===== config.mk =====
export PLATFORM = asap7
export DESIGN_NAME = ma_stage_flat
export DESIGN_NICKNAME = d
export VERILOG_FILES = /design/src/rtl/ma_stage_if.sv /design/src/rtl/ma_stage.sv /design/src/flat_wrapper.sv
export SDC_FILE = /design/constraint.sdc
export NUM_CORES = 1
export LEC_CHECK = 0
export BUFFER_PORTS_ARGS = -buffer_cell BUFx2_ASAP7_75t_R
export CAP_MARGIN = 10
export CORE_UTILIZATION = 30
export CORNER = TC
export DETAILED_ROUTE_END_ITERATION = 10
export GPL_ROUTABILITY_DRIVEN = 0
export HOLD_SLACK_MARGIN = 12.0
export PLACE_DENSITY_LB_ADDON = 0.2
export SYNTH_ARGS = -nofsm -noshare
export SYNTH_HDL_FRONTEND = slang
export SYNTH_SLANG_ARGS = --single-unit

===== constraint.sdc =====
# times in ps, capacitances in fF
create_clock -name clk -period 710 [get_ports clk]
set_clock_uncertainty 5 [all_clocks]
set_input_delay 35.5 -clock clk [delete_from_list [all_inputs] [get_ports clk]]
set_output_delay 35.5 -clock clk [all_outputs]
set_load 1 [all_outputs]

===== src/rtl/ma_stage_if.sv =====
// Data-memory port of the memory-access stage: request/grant handshake with
// a separate rvalid return channel.
interface ma_stage_if;
   logic        dmem_req;
   logic        dmem_we;
   logic [29:0] dmem_adr;
   logic [3:0]  dmem_be;
   logic [31:0] dmem_wdata;
   logic        dmem_gnt;
   logic        dmem_rvalid;
   logic [31:0] dmem_rdata;

   modport master (
      output dmem_req, dmem_we, dmem_adr, dmem_be, dmem_wdata,
      input  dmem_gnt, dmem_rvalid, dmem_rdata
   );

   modport slave (
      input  dmem_req, dmem_we, dmem_adr, dmem_be, dmem_wdata,
      output dmem_gnt, dmem_rvalid, dmem_rdata
   );
endinterface


===== src/rtl/ma_stage.sv =====
// RV32I memory-access stage: drives the data-memory port, aligns load data,
// stalls while a transaction is outstanding and owns the WB/WB2 registers.
module ma_stage (
   input  logic        clk,
   input  logic        rst_n,
   input  logic        cmd_ld_ma,
   input  logic        cmd_st_ma,
   input  logic [4:0]  rd_adr_ma,
   input  logic [31:0] rd_data_ma,
   input  logic        wbk_rd_reg_ma,
   input  logic [31:0] st_data_ma,
   input  logic [2:0]  ldst_code_ma,
   input  logic        stall,
   input  logic        rst_pipe,
   ma_stage_if.master  dmem,
   output logic        stall_ma,
   output logic        misalign_ma,
   output logic [4:0]  rd_adr_wb,
   output logic [31:0] wbk_data_wb,
   output logic        wbk_rd_reg_wb,
   output logic [4:0]  rd_adr_wb2,
   output logic [31:0] wbk_data_wb2,
   output logic        wbk_rd_reg_wb2
);

   typedef enum logic [2:0] {
      ST_IDLE,
      ST_REQ,
      ST_WAIT,
      ST_DONE,
      ST_DISCARD
   } state_e;

   function automatic logic [31:0] align_load(input logic [31:0] word,
                                              input logic [1:0]  ofs,
                                              input logic [2:0]  code);
      logic signed [15:0] h;
      logic signed [7:0]  b;
      h = ofs[1] ? word[31:16] : word[15:0];
      b = ofs[0] ? h[15:8] : h[7:0];
      case (code)
         3'b000:  align_load = 32'(b);
         3'b100:  align_load = {24'b0, b};
         3'b001:  align_load = 32'(h);
         3'b101:  align_load = {16'b0, h};
         default: align_load = word;
      endcase
   endfunction

   function automatic logic [3:0] store_be(input logic [1:0] ofs,
                                           input logic [1:0] size);
      case (size)
         2'b00:   store_be = 4'b0001 << ofs;
         2'b01:   store_be = ofs[1] ? 4'b1100 : 4'b0011;
         default: store_be = 4'b1111;
      endcase
   endfunction

   function automatic logic [31:0] store_wdata(input logic [31:0] d,
                                               input logic [1:0]  size);
      case (size)
         2'b00:   store_wdata = {4{d[7:0]}};
         2'b01:   store_wdata = {2{d[15:0]}};
         default: store_wdata = d;
      endcase
   endfunction

   state_e      state_q, state_d;
   logic [31:0] hold_q;
   logic [4:0]  wb_rd_adr_q,  wb2_rd_adr_q;
   logic [31:0] wb_data_q,    wb2_data_q;
   logic        wb_we_q,      wb2_we_q;

   logic        mem_op, issue, req, done_now, capture;
   logic [31:0] aligned, wb_data_d;

   assign mem_op      = cmd_ld_ma | cmd_st_ma;
   assign misalign_ma = mem_op &
                        (((ldst_code_ma[1:0] == 2'b01) & rd_data_ma[0]) |
                         (ldst_code_ma[1] & (rd_data_ma[1:0] != 2'b00)));
   assign issue       = mem_op & ~misalign_ma;
   assign aligned     = align_load(dmem.dmem_rdata, rd_data_ma[1:0], ldst_code_ma);

   always_comb begin
      state_d  = state_q;
      req      = 1'b0;
      done_now = 1'b0;
      capture  = 1'b0;
      case (state_q)
         ST_IDLE, ST_REQ: begin
            if (issue) begin
               // A flush withdraws the request so no grant can be orphaned.
               req = ~rst_pipe;
               if (dmem.dmem_gnt & ~rst_pipe) begin
                  if (cmd_ld_ma) begin
                     state_d = ST_WAIT;
                  end else begin
                     done_now = 1'b1;
                     state_d  = stall ? ST_DONE : ST_IDLE;
                  end
               end else begin
                  state_d = ST_REQ;
               end
            end else begin
               state_d = ST_IDLE;
            end
         end
         ST_WAIT: begin
            if (dmem.dmem_rvalid) begin
               done_now = 1'b1;
               capture  = 1'b1;
               state_d  = stall ? ST_DONE : ST_IDLE;
            end
         end
         ST_DONE: begin
            if (!stall) state_d = ST_IDLE;
         end
         ST_DISCARD: begin
            if (dmem.dmem_rvalid) state_d = ST_IDLE;
         end
         default: state_d = ST_IDLE;
      endcase
      // A flushed load still owes one rvalid unless it arrives in this very cycle.
      if (rst_pipe) begin
         capture = 1'b0;
         if ((state_q == ST_WAIT || state_q == ST_DISCARD) && !dmem.dmem_rvalid)
            state_d = ST_DISCARD;
         else
            state_d = ST_IDLE;
      end
   end

   assign stall_ma = (state_q == ST_DISCARD) |
                     (issue & ~done_now & (state_q != ST_DONE));

   assign dmem.dmem_req   = req;
   assign dmem.dmem_we    = req & ~cmd_ld_ma;
   assign dmem.dmem_adr   = rd_data_ma[31:2];
   assign dmem.dmem_be    = cmd_ld_ma ? 4'b1111 : store_be(rd_data_ma[1:0], ldst_code_ma[1:0]);
   assign dmem.dmem_wdata = store_wdata(st_data_ma, ldst_code_ma[1:0]);

   assign wb_data_d = cmd_ld_ma ? (done_now ? aligned : hold_q) : rd_data_ma;

   always_ff @(posedge clk or negedge rst_n) begin
      if (!rst_n) begin
         state_q <= ST_IDLE;
         hold_q  <= '0;
      end else begin
         state_q <= state_d;
         if (capture) hold_q <= aligned;
      end
   end

   always_ff @(posedge clk or negedge rst_n) begin
      if (!rst_n) begin
         wb_rd_adr_q  <= '0;
         wb_data_q    <= '0;
         wb_we_q      <= 1'b0;
         wb2_rd_adr_q <= '0;
         wb2_data_q   <= '0;
         wb2_we_q     <= 1'b0;
      end else if (rst_pipe) begin
         wb_rd_adr_q  <= '0;
         wb_data_q    <= '0;
         wb_we_q      <= 1'b0;
         wb2_rd_adr_q <= '0;
         wb2_data_q   <= '0;
         wb2_we_q     <= 1'b0;
      end else if (!stall) begin
         wb_rd_adr_q  <= rd_adr_ma;
         wb_data_q    <= wb_data_d;
         wb_we_q      <= wbk_rd_reg_ma & ~misalign_ma;
         wb2_rd_adr_q <= wb_rd_adr_q;
         wb2_data_q   <= wb_data_q;
         wb2_we_q     <= wb_we_q;
      end
   end

   assign rd_adr_wb      = wb_rd_adr_q;
   assign wbk_data_wb    = wb_data_q;
   assign wbk_rd_reg_wb  = wb_we_q;
   assign rd_adr_wb2     = wb2_rd_adr_q;
   assign wbk_data_wb2   = wb2_data_q;
   assign wbk_rd_reg_wb2 = wb2_we_q;

endmodule


===== src/flat_wrapper.sv =====
// flat-port wrapper written by rule: the top's interface ports become plain ports
module ma_stage_flat 
  (clk, rst_n, cmd_ld_ma, cmd_st_ma, rd_adr_ma, rd_data_ma, wbk_rd_reg_ma, st_data_ma, ldst_code_ma, stall, rst_pipe, stall_ma, misalign_ma, rd_adr_wb, wbk_data_wb, wbk_rd_reg_wb, rd_adr_wb2, wbk_data_wb2, wbk_rd_reg_wb2, dmem_dmem_req, dmem_dmem_we, dmem_dmem_adr, dmem_dmem_be, dmem_dmem_wdata, dmem_dmem_gnt, dmem_dmem_rvalid, dmem_dmem_rdata);
  ma_stage_if dmem_i ();
  input  logic clk;
  input  logic rst_n;
  input  logic cmd_ld_ma;
  input  logic cmd_st_ma;
  input  logic [4:0] rd_adr_ma;
  input  logic [31:0] rd_data_ma;
  input  logic wbk_rd_reg_ma;
  input  logic [31:0] st_data_ma;
  input  logic [2:0] ldst_code_ma;
  input  logic stall;
  input  logic rst_pipe;
  output logic stall_ma;
  output logic misalign_ma;
  output logic [4:0] rd_adr_wb;
  output logic [31:0] wbk_data_wb;
  output logic wbk_rd_reg_wb;
  output logic [4:0] rd_adr_wb2;
  output logic [31:0] wbk_data_wb2;
  output logic wbk_rd_reg_wb2;
  output wire logic [$bits(dmem_i.dmem_req)-1:0] dmem_dmem_req;
  output wire logic [$bits(dmem_i.dmem_we)-1:0] dmem_dmem_we;
  output wire logic [$bits(dmem_i.dmem_adr)-1:0] dmem_dmem_adr;
  output wire logic [$bits(dmem_i.dmem_be)-1:0] dmem_dmem_be;
  output wire logic [$bits(dmem_i.dmem_wdata)-1:0] dmem_dmem_wdata;
  input wire logic [$bits(dmem_i.dmem_gnt)-1:0] dmem_dmem_gnt;
  input wire logic [$bits(dmem_i.dmem_rvalid)-1:0] dmem_dmem_rvalid;
  input wire logic [$bits(dmem_i.dmem_rdata)-1:0] dmem_dmem_rdata;
  assign dmem_dmem_req = dmem_i.dmem_req;
  assign dmem_dmem_we = dmem_i.dmem_we;
  assign dmem_dmem_adr = dmem_i.dmem_adr;
  assign dmem_dmem_be = dmem_i.dmem_be;
  assign dmem_dmem_wdata = dmem_i.dmem_wdata;
  assign dmem_i.dmem_gnt = dmem_dmem_gnt;
  assign dmem_i.dmem_rvalid = dmem_dmem_rvalid;
  assign dmem_i.dmem_rdata = dmem_dmem_rdata;
  ma_stage u_core (.clk(clk), .rst_n(rst_n), .cmd_ld_ma(cmd_ld_ma), .cmd_st_ma(cmd_st_ma), .rd_adr_ma(rd_adr_ma), .rd_data_ma(rd_data_ma), .wbk_rd_reg_ma(wbk_rd_reg_ma), .st_data_ma(st_data_ma), .ldst_code_ma(ldst_code_ma), .stall(stall), .rst_pipe(rst_pipe), .dmem(dmem_i), .stall_ma(stall_ma), .misalign_ma(misalign_ma), .rd_adr_wb(rd_adr_wb), .wbk_data_wb(wbk_data_wb), .wbk_rd_reg_wb(wbk_rd_reg_wb), .rd_adr_wb2(rd_adr_wb2), .wbk_data_wb2(wbk_data_wb2), .wbk_rd_reg_wb2(wbk_rd_reg_wb2));
endmodule

# Word level (Yosys, flattened, before mapping)
# Index checks and enable logic that the tools add are counted.
# op_classes
n_reduce_logical	9
bitwise	16
n_mux	40
shift	1
n_eq_ne	13
# ops
operator	n
32-bit 2-to-1 mux	6
32-bit case mux with 4 select lines	1
32-bit case mux with 2 select lines	1
3-bit 2-to-1 mux	8
5-bit 2-to-1 mux	4
16-bit 2-to-1 mux	1
1-bit 2-to-1 mux	12
3-bit case mux with 4 select lines	1
1-bit AND	9
3-bit == test, second input constant	3
3-bit != test, second input constant	3
4-bit 2-to-1 mux	2
8-bit 2-to-1 mux	1
4-bit case mux with 2 select lines	1
3-bit by 1-bit == test with 1-bit output, second input constant	2
3-bit by 2-bit == test with 1-bit output, second input constant	2
3-bit logical NOT	2
1-bit inverter	4
1-bit by 2-bit left shift with 4-bit output, first input constant	1
3-bit by 2-bit != test with 1-bit output, second input constant	1
1-bit bitwise OR	3
3-bit AND reduction	1
2-bit by 1-bit == test with 1-bit output, second input constant	1
2-bit logical NOT	1
other kinds (8)	8
# word_totals
register_bits	111
word_cells	87
input_bits	113
output_inout_bits	146

# Depth between registers and ports, before layout
# Gate-level depths: netlist (run 1).
# depth
word_depth	12
depth_mapped	7
mapped_depth_nobuf	5

# Least setup slack after synthesis (run 1)
# Ideal clock, no wire load.
# synth_timing
path_type	reg2out
startpoint	register u_core.state_q[1]
endpoint	output port stall_ma
required_ps	669.5
path_slack_ps	454.0
stages_incl_launch_ff	6
n_path_buf	0
arrival_ps	215.5
cell_sequence	DFFASRHQNx1 INVx1 AND4x2 AOI21x1 OA211x2 OA21x2
# synth_via
elab_chain_len	7
word_cells_on_any_way	11
classes_between	4 x eq/ne; 1 x mux; 4 x bitwise; 2 x reduce/logical
# synth_rtl
item	line	source
start: declaration	ma_stage.sv:68	state_e state_q, state_d;
start signal: assignment	ma_stage.sv:149	state_q <= state_d;
3-bit by 1-bit == test with 1-bit output / 3-bit logical NOT (equally long branches)	ma_stage.sv:89	case (state_q)
2-bit OR reduction	ma_stage.sv:89	
1-bit case mux with 2 select lines	ma_stage.sv:89	
1-bit inverter	ma_stage.sv:134	(issue & ~done_now & (state_q != ST_DONE));
1-bit AND (2 in series)	ma_stage.sv:134	
1-bit bitwise OR (*)	ma_stage.sv:133	assign stall_ma = (state_q == ST_DISCARD) |
end: declaration	flat_wrapper.sv:16	output logic stall_ma;
# Every way passes the cells marked *; elsewhere a longest branch is shown, timed or not.

# Worst setup path in the final report (run 1)
# layout_timing
startpoint	input port ldst_code_ma[1]
endpoint	output port stall_ma
# layout_via
elab_chain_len	12
word_cells_on_any_way	13
classes_between	1 x eq/ne; 2 x mux; 10 x bitwise
# layout_rtl
item	line	source
start: declaration	flat_wrapper.sv:13	input logic [2:0] ldst_code_ma;
2-bit by 1-bit == test with 1-bit output	ma_stage.sv:79	(((ldst_code_ma[1:0] == 2'b01) & rd_data_ma[0]) |
1-bit AND	ma_stage.sv:79	
1-bit bitwise OR (*)	ma_stage.sv:79	
1-bit AND (*)	ma_stage.sv:78	assign misalign_ma = mem_op &
1-bit inverter (*)	ma_stage.sv:81	assign issue = mem_op & ~misalign_ma;
1-bit AND (*)	ma_stage.sv:81	
1-bit 2-to-1 mux	ma_stage.sv:91	if (issue) begin
1-bit case mux with 2 select lines	ma_stage.sv:89	
1-bit inverter	ma_stage.sv:134	
1-bit AND (*) (2 in series)	ma_stage.sv:134	
1-bit bitwise OR (*)	ma_stage.sv:133	
# Marks and branches as above.

==> summary.md, run 1 <==
| Metric | Value |
|---|---|
| Status | completed |
| Via density | 6.84 |
| Largest net degree at the start of global routing | 78 |
| Cell Count, Final, Fillers Out | 1285 |
| Worst Tran Pin Value | 226 ps |
| Switching power | 0.165 mW |
| Vias in the first global route | 8045 |
| Total negative slack | 0 ps |
| Critical Path Fanout Max | 59 |
| Synth Warn # | 1 |
| Netlist Area Pre-Place | 103 µm² |
| CP Launch Type | input port |
| Arr. time, crit path | 355 ps |
| Unrepaired setup endpoints after global routing | false |
| Hold Path End | u_core.wbk_data_wb[5] |
| Max VDD drop | 1.17 mV |
| Syn Inst Count | 770 |
| ANT cells | 0 |
| Util after Layout | 38.6% |
| Power Total | 0.467 mW |
| Cts bufs inserted | 9 |
| WL final | 3050 µm |
| Sequential-to-total area share from yosys stat | 40.9% |
| CP most frequent cell | BUFx2 |
| Reg2Reg Depth | 6 |
| Gr busiest metal | M2 |
| Die width | 20.5 µm |
| CP Capture Type | output port |
| Drt pass-1 iters | 4 |
| Worst R2R End | u_core.hold_q[26] |
| I/O pin count | 259 |
| Setup violations, final | 0 |
| CTS clk-pin slew, worst paths | 30 ps |
| CTS Root Cell | BUFx4 |
| Crit path buffers/inverters | 3 |
| CP required | 670 ps |
| Via count | 8795 |
| Max-cap violations | 0 |
| Slowest library cell on the worst path | BUFx3 |
| Dpl cells | 1185 |
| Fin crit share | 55.7% |
| CTS resizes | 0 |
| Die height | 20.5 µm |
| Sequential share of power | 47.3% |
| Core area | 339 µm² |
| Commonest non-fill, non-tap cell in the layout | BUFx2 |
| Sw Ratio | 35.3% |
| Pwr per Cell Area | 3570 mW/mm² |
| P_int | 0.302 mW |
| Combinational power share | 32.2% |
| Worst Hold Class | input port to register |
| Initial core utilization | 30.3% |
| Crit-path cells | BUFx2 -> BUFx3 -> AO21x1 -> AOI22x1 -> AOI21x1 -> OA211x2 -> OA21x2 -> BUFx2 |
| Final Max Tran Viols | 0 |
| M3 Usage GRT | 15.9% |
| Worst Hold Launch | rd_data_ma[5] |
| H-Tree Level Count | 3 |
| CTS Buffer Depth | 2 |
| Top achievable clock speed | 2530 MHz |
| Cell Rows | 68 |
| Clock sinks | 111 |
| Dpl hpwl | 2230 µm |
| Pre-CTS setup slack | 246 ps |
| Final-report hold violation count | 0 |
| Worst path max stage delay | 79 ps |
| CTS tree | done |
| Area grow syn2layout | 27.4% |
| Nets | 1257 |
| Grt M2 use | 21.0% |
| DRC violations left | 0 |
| Min Tclk post-route | 395 ps |
| Reg2reg start | u_core.state_q[1] |
| Worst skew pair latency | 70 ps |
| All-Layer GR Usage | 8.69% |
| Hold Path Stages | 5 |
| Avg WL per Cell | 2.37 µm |
| Mean area per synthesized cell | 0.134 µm² |
| Fraction of layout cells with a size suffix above 1 | 46.2% |
| Global-route wire length before repair | 4530 µm |
| Critical path's top delay family | compound AO/OA/AOI/OAI gates |
| Final setup margin | 315 ps |
| Setup CP Type | input port to output port |
| DRT iter0 DRCs | 245 |
| FF-to-FF setup slack | 326 ps |
| Post-synthesis register bit count | 111 |
| Clk pwr share | 20.5% |
| Pleak | 88.0 nW |
| Max-Slew Margin vs Limit | 29.5% |
| Most frequent cells in the layout | BUFx2 (341), INVx1 (120), DFFASRHQNx1 (111), TIEHIx1 (111), AO21x1 (75) |
| Synth cell types | 33 |
| Grt total ovfl | 0 |
| IO buf count | 258 |
| Post-route antenna net violation count | 0 |
| Die area | 421 µm² |
| Grt M4 use | 3.57% |
worst min-delay path: cells and delay by family:
kind	cells	cell delay [ps]
buffers and inverters	2	23
AOI/OAI and AO/OA	3	48
area by class of cell:
type                       instances  area (µm²)
timing repair buffer             348        25.5
tap                              136        3.97
tie                              111        4.86
inverter                         121        5.34
clock inverter                     5       0.379
sequential                       111        42.1
fill                            1842         208
multi-input combinational        442        47.6
clock buffer                      11        1.20
kinds of logic (layout without fill, tap and decap cells):
kind of cell	Yosys count	count (layout)	share of synthesized area (%)
AO/OA/AOI/OAI	307	307	34.6
buffers and inverters	216	485	12.7
AND/OR/NAND/NOR	135	135	11.7
flip-flops	111	111	40.9
other	1	111	0.0425
cells in the mapped netlist:
library cell	instances	area, µm²
TIEHIx1	1	0.0437
AND5x1	1	0.117
AOI22x1	25	3.65
AOI21x1	50	5.83
AO21x1	75	6.56
NOR2x1	9	0.787
DFFASRHQNx1	111	42.1
BUFx12f	2	0.525
AO221x1	32	4.67
OA211x2	41	4.78
AND3x1	5	0.437
NAND2x1	52	4.55
BUFx3	10	0.875
INVx4	1	0.0875
NOR2x2	1	0.146
AND2x2	60	5.25
OA21x2	45	4.59
BUFx4f	1	0.117
BUFx2	79	5.76
AO32x1	8	0.933
AO22x1	3	0.394
INVx1	120	5.25
AOI221x1	1	0.204
OA22x2	14	2.04
AOI211x1	7	1.22
OR2x2	1	0.0875
OR3x1	2	0.175
AND4x2	1	0.117
AO21x2	1	0.102
OAI21x1	5	0.583
OR5x1	1	0.117
NAND2x2	2	0.292
BUFx6f	3	0.437
per-layer routing:
metal  vias up  wire length [µm]
M4         138               348
M2        4832              1230
M3         598              1340
M1        3227                 -
M5           0               133
M7           -                 0
M6           0                 0
sequential cells by signal, summed over array words and instances (netlist names):
signal                 cells
u_core.rd_adr_wb2          5
u_core.wbk_data_wb        32
u_core.wbk_data_wb2       32
u_core.rd_adr_wb           5
u_core.state_q             3
u_core.wbk_rd_reg_wb       1
u_core.wbk_rd_reg_wb2      1
u_core.hold_q             32
repair_timing:
item                                    4_1_cts  5_1_grt
hold buffers                                 82        2
setup buffers                                 0        0
endpoints found under the setup margin        0        0
hold endpoints to repair                    129        2
worst max path at each step:
| stage | to | start | cells after the start |
|---|---|---|---|
| finish | stall_ma | ldst_code_ma[1] | 8 |
| global route | u_core.hold_q[26] | rst_pipe | 7 |
| CTS | stall_ma | ldst_code_ma[1] | 8 |
| detailed placement | u_core.hold_q[25] | rst_pipe | 7 |
| global placement | u_core.hold_q[25] | rst_pipe | 7 |
| floorplan | stall_ma | u_core.state_q[1] | 5 |
power groups by stage:
stage	Combinational [mW]	Sequential, mW	Clock [mW]
finish	0.150	0.221	0.0959
global route	0.159	0.223	0.103
CTS	0.151	0.221	0.0981
detailed placement	0.142	0.226	0
global placement	0.142	0.226	0
floorplan	0.101	0.222	0
stage by stage:
| step | cell area [µm²] | hold WS [ps] |
|---|---|---|
| 2_1_floorplan | 108 | 9.34 |
| 3_3_place_gp | 123 | 54.2 |
| 3_5_place_dp | 123 | 54.6 |
| 4_1_cts | 131 | 12.0 |
| 5_1_grt | 131 | 12.1 |
| 6_report | 131 | 14.4 |
Note: power is estimated with default switching activity, not from simulation.
==> inputs of run 2 (changes only) <==
- clock period: 710 -> 350 ps (I/O delays scaled with it)
==> run 2 against run 1 <==
  * Core utilization rose by 3.6 points
  * Critical endpoint unchanged
  * Wire length rose by 3.3%
  * Via count rose by 7.0%
  * Sequential power rose by 100%
  * Register-to-register slack got worse by 310 ps
  * Die area did not move
  * Cell count rose by 13%
==> summary.md, run 2 (synthesized netlist as in run 1, its figures left out) <==
| Metric | Value |
|---|---|
| Pwr per Cell Area | 7120 mW/mm² |
| Dpl hpwl | 2280 µm |
| Worst Tran Pin Value | 227 ps |
| Top achievable clock speed | 3010 MHz |
| FF-to-FF setup slack | 20 ps |
| IO buf count | 258 |
| Post-route antenna net violation count | 0 |
| WL final | 3150 µm |
| Max-Slew Margin vs Limit | 29.1% |
| CTS tree | done |
| Cell Rows | 68 |
| Die height | 20.5 µm |
| WL M4 | 345 µm |
| I/O pin count | 259 |
| Commonest non-fill, non-tap cell in the layout | BUFx2 |
| Routed wl M3 | 1420 µm |
| ANT cells | 0 |
| Uppermost layer routed | M5 |
| DRC violations left | 0 |
| Via density | 6.51 |
| Fin crit share | 95.0% |
| Vias in the first global route | 8775 |
| Final Max Tran Viols | 0 |
| Cell Count, Final, Fillers Out | 1446 |
| Min Tclk post-route | 333 ps |
| Worst path max stage delay | 70 ps |
| CTS Buffer Depth | 2 |
| Reg2Reg Depth | 9 |
| Status | completed |
| Setup CP Type | register to output port |
| Dpl cells | 1196 |
| Die area | 421 µm² |
| CTS clk-pin slew, worst paths | 32 ps |
| Drt pass-1 iters | 4 |
| Crit-path cells | BUFx3 -> AND5x1 -> AOI21x1 -> OA211x2 -> OA21x2 -> BUFx2 |
| Setup violations, final | 0 |
| Pleak | 104 nW |
| Pre-CTS setup slack | 34.7 ps |
| Hold slack | 18.5 ps |
| Critical Path Fanout Max | 5 |
| Die width | 20.5 µm |
| Final-layout fill cell count | 1845 |
| CP required | 328 ps |
| Nets | 1419 |
| Final setup margin | 17.4 ps |
| Clock sinks | 111 |
| Largest net degree at the start of global routing | 119 |
| Hold Path End | u_core.hold_q[7] |
| Global-route wire length before repair | 4720 µm |
| Final-report hold violation count | 0 |
| Fraction of layout cells with a size suffix above 1 | 52.8% |
| CP Capture Type | output port |
| Via count | 9411 |
| DRT iter0 DRCs | 226 |
| H-Tree Level Count | 3 |
| Hold Path Stages | 4 |
| CP Launch Type | register |
| Wire length on M2 | 1250 µm |
| Max VDD drop | 2.55 mV |
| Unrepaired setup endpoints after global routing | false |
| Reg2reg start | u_core.state_q[1] |
| Area grow syn2layout | 39.4% |
| Worst Hold Launch | dmem_dmem_rdata[7] |
| Cts bufs inserted | 9 |
| Slowest library cell on the worst path | DFFASRHQNx1 |
| Most frequent cells in the layout | BUFx2 (489), INVx1 (120), DFFASRHQNx1 (111), TIEHIx1 (111), AO21x1 (75) |
| Worst R2R End | u_core.hold_q[22] |
| CTS Root Cell | BUFx4 |
| Grt total ovfl | 0 |
| Avg WL per Cell | 2.17 µm |
| Worst Hold Class | input port to register |
| All-Layer GR Usage | 9.00% |
| Core area | 339 µm² |
| Max-cap violations | 0 |
| Worst skew pair latency | 72 ps |
| Total negative slack | 0 ps |
| Initial core utilization | 30.3% |
| Arr. time, crit path | 310 ps |
## run 2: changes by cell type in the layout (fill, tap and decap cells not counted)
cell,delta
BUFx2,+148
BUFx3,+8
BUFx6f,+6
INVx3,-3
INVx4,+1
INVx6,+1
## run 2: repair_timing
item,CTS,global route
pin swaps,0,1
setup buffers,1,2
hold buffers,232,0
setup endpoints to repair,1,1
cloned,0,0
hold endpoints to repair,119,0
resized for setup,0,0
## run 2: cell type report
cell class	instances	area, µm²	area share, %
Tie cell	111	4.86	3.39
Clock inverter	4	0.365	0.254
Tap cell	136	3.97	2.77
Sequential cell	111	42.1	29.4
Clock buffer	11	1.20	0.834
Inverter	121	5.34	3.72
Timing Repair Buffer	510	37.8	26.4
Multi-Input combinational cell	442	47.6	33.2
## run 2: how the worst max path moves through the flow
stage,from,to,slack (ps),cells past startpoint
after global placement,rd_data_ma[1],u_core.hold_q[27],38,6
after detailed placement,rd_data_ma[1],u_core.hold_q[27],35,6
final,u_core.state_q[1],stall_ma,17,6
after floorplan,u_core.state_q[1],u_core.hold_q[6],96,6
after global routing,u_core.state_q[1],stall_ma,5,6
after CTS,u_core.state_q[1],stall_ma,11,6
## run 2: power by group
group          switching [mW]  internal, mW  leakage [nW]
Clock                   0.130        0.0676          1.88
Sequential             0.0622         0.388          18.7
Combinational           0.164         0.208          83.0
## run 2: layer usage
metal  GRT usage [%]  vias up
M3              17.0      577
M6                 0        0
M5              2.58        0
M1                 -     3550
M4              3.47      145
M2              21.1     5139
M7                 0        -
## run 2: through the flow
stage          utilization, %  area [µm²]  power (mW)
2_1_floorplan               -         108       0.655
3_3_place_gp             36.7         125       0.751
3_5_place_dp             36.7         125       0.752
4_1_cts                  42.2         143        1.02
5_1_grt                  42.3         143        1.06
6_report                 42.3         143        1.02
## run 2: critical path: cells and delay by family, from the launching register on
family	cells	cell delay (ps)
AOI/OAI and AO/OA	3	83
DFF	1	70
buffers and inverters	2	47
and+or+nand+nor	1	40
==> inputs of run 3 (changes only) <==
- CELL_PAD_IN_SITES_DETAIL_PLACEMENT: not set -> 2
- CELL_PAD_IN_SITES_GLOBAL_PLACEMENT: not set -> 2
- CTS_BUF_LIST: not set -> BUFx2_ASAP7_75t_R
==> run 3 against run 2 <==
  * Clock power decreased by 11%
  * Maximum frequency increased by 0.11%
  * Cell count increased by 3.7%
  * Setup slack improved by 0.38 ps
  * Sequential power about the same
  * Critical path depth increased by 2
  * Cell area increased by 2.7%
  * Clock-buffer cell count decreased by 1
  * First-iteration DRC count decreased by 22%
  * Global-route usage increased by 1.4 points
  * Wire length increased by 18%
  * Largest cell class unchanged
  * Largest power group unchanged
==> summary.md, run 3 (synthesized netlist as in run 1, its figures left out) <==
| Metric | Value |
|---|---|
| Status | completed |
| Unrepaired setup endpoints after global routing | false |
| Area grow syn2layout | 43.1% |
| Cts bufs inserted | 9 |
| Max VDD drop | 2.33 mV |
| CP Capture Type | register |
| Critical Path Fanout Max | 28 |
| Post-route antenna net violation count | 0 |
| Largest net degree at the start of global routing | 118 |
| CTS clk-pin slew, worst paths | 58 ps |
| ANT cells | 0 |
| Max-Slew Margin vs Limit | 4.35% |
| Most frequent cells in the layout | BUFx2 (548), INVx1 (120), DFFASRHQNx1 (111), TIEHIx1 (111), AO21x1 (75) |
| I/O pin count | 259 |
| Util after Layout | 43.4% |
| Final-report hold violation count | 0 |
| Fraction of layout cells with a size suffix above 1 | 54.7% |
| Via density | 6.56 |
| Clock sinks | 111 |
| Dpl hpwl | 2480 µm |
| Die height | 20.5 µm |
| Pwr per Cell Area | 6920 mW/mm² |
| CP required | 410 ps |
| CTS Root Cell | BUFx2 |
| Grt total ovfl | 0 |
| Die width | 20.5 µm |
| WL final | 3720 µm |
| Initial core utilization | 30.3% |
| IO buf count | 258 |
| Global-route wire length before repair | 5390 µm |
| Power Total | 1.02 mW |
| Fin crit share | 94.9% |
| Worst skew pair latency | 80 ps |
| Max-cap violations | 0 |
| Via count | 9847 |
| Pre-CTS setup slack | 67.3 ps |
| CP Launch Type | register |
| Avg WL per Cell | 2.48 µm |
| CTS tree | done |
| Final setup margin | 17.8 ps |
| Multi-input gate area | 47.6 µm² |
| Core area | 339 µm² |
| Total negative slack | 0 ps |
| Drt pass-1 iters | 4 |
| Vias in the first global route | 9540 |
| Top achievable clock speed | 3010 MHz |
| Pleak | 107 nW |
| Worst Hold Class | input port to register |
| Final-layout fill cell count | 2361 |
| Commonest non-fill, non-tap cell in the layout | BUFx2 |
| Min Tclk post-route | 332 ps |
| Nets | 1472 |
| Arr. time, crit path | 392 ps |
| H-Tree Level Count | 3 |
| Worst Tran Pin Value | 306 ps |
| Setup CP Type | register to register |
| Cell Rows | 68 |
| Register area | 42.1 µm² |
| DRT iter0 DRCs | 177 |
| Die area | 421 µm² |
| CTS Buffer Depth | 2 |
| All-Layer GR Usage | 10.4% |
| Final Max Tran Viols | 0 |
| Setup violations, final | 0 |
| DRC violations left | 0 |
[run 3: report_power, final]
part / switching [mW] / total [mW] / internal [mW]
Clock: 0.138 / 0.177 / 0.0392
Combinational: 0.174 / 0.392 / 0.218
Sequential: 0.0634 / 0.450 / 0.387
[run 3: routing by layer]
| layer | share of wire (%) | vias to the layer above | routed length [µm] | GRT usage (%) |
|---|---|---|---|---|
| M2 | 40 | 5504 | 1490 | 23.8 |
| M3 | 47 | 558 | 1730 | 20.6 |
| M1 | - | 3657 | - | - |
| M4 | 10 | 128 | 371 | 4.32 |
| M7 | 0 | - | 0 | 0 |
| M6 | 0 | 0 | 0 | 0 |
| M5 | 3.2 | 0 | 119 | 2.35 |
[run 3: cell type report]
class / instances / share of cell area (%)
Inverter: 121 / 3.63
Tap cell: 136 / 2.70
Multi-Input combinational cell: 442 / 32.4
Clock inverter: 6 / 0.515
Timing Repair Buffer: 563 / 28.4
Tie cell: 111 / 3.30
Clock buffer: 10 / 0.496
Sequential cell: 111 / 28.6
[run 3: through the flow]
step | instance area (µm²) | cells | hold slack [ps]
floorplan | 108 | 880 | -8.66
global placement | 125 | 1197 | 37.6
detailed placement | 125 | 1197 | 39.2
CTS | 144 | 1459 | -25.6
global route | 147 | 1500 | 12.3
finish | 147 | 1500 | 19.2
[run 3: timing repair]
item                       in CTS  in global routing
setup buffers                   2                  2
hold buffers                  244                 39
resized for setup               0                  1
pin swaps                       0                  2
hold endpoints to repair      158                 42
setup endpoints to repair       1                  1
[run 3: final timing paths]
kind | cells past startpoint | start | slack [ps] | endpoint
max in group asynchronous | 6 | rst_n | 248 | u_core.wbk_data_wb[14]
max | 8 | u_core.state_q[0] | 18 | u_core.hold_q[26]
min | 7 | dmem_dmem_rdata[31] | 19 | u_core.hold_q[31]
min reg2reg | 2 | u_core.hold_q[3] | 65 | u_core.hold_q[3]
max reg2reg | 8 | u_core.state_q[0] | 18 | u_core.hold_q[26]
min in group asynchronous | 7 | rst_n | 31 | u_core.wbk_data_wb[7]
[run 3: worst max-delay path, stage by stage (launching register included)]
cell	delay (ps)
DFFASRHQNx1	84
AND4x2	31
BUFx3	22
NAND2x2	13
BUFx3	60
AOI21x1	23
BUFx2	26
AOI22x1	13
BUFx2	24
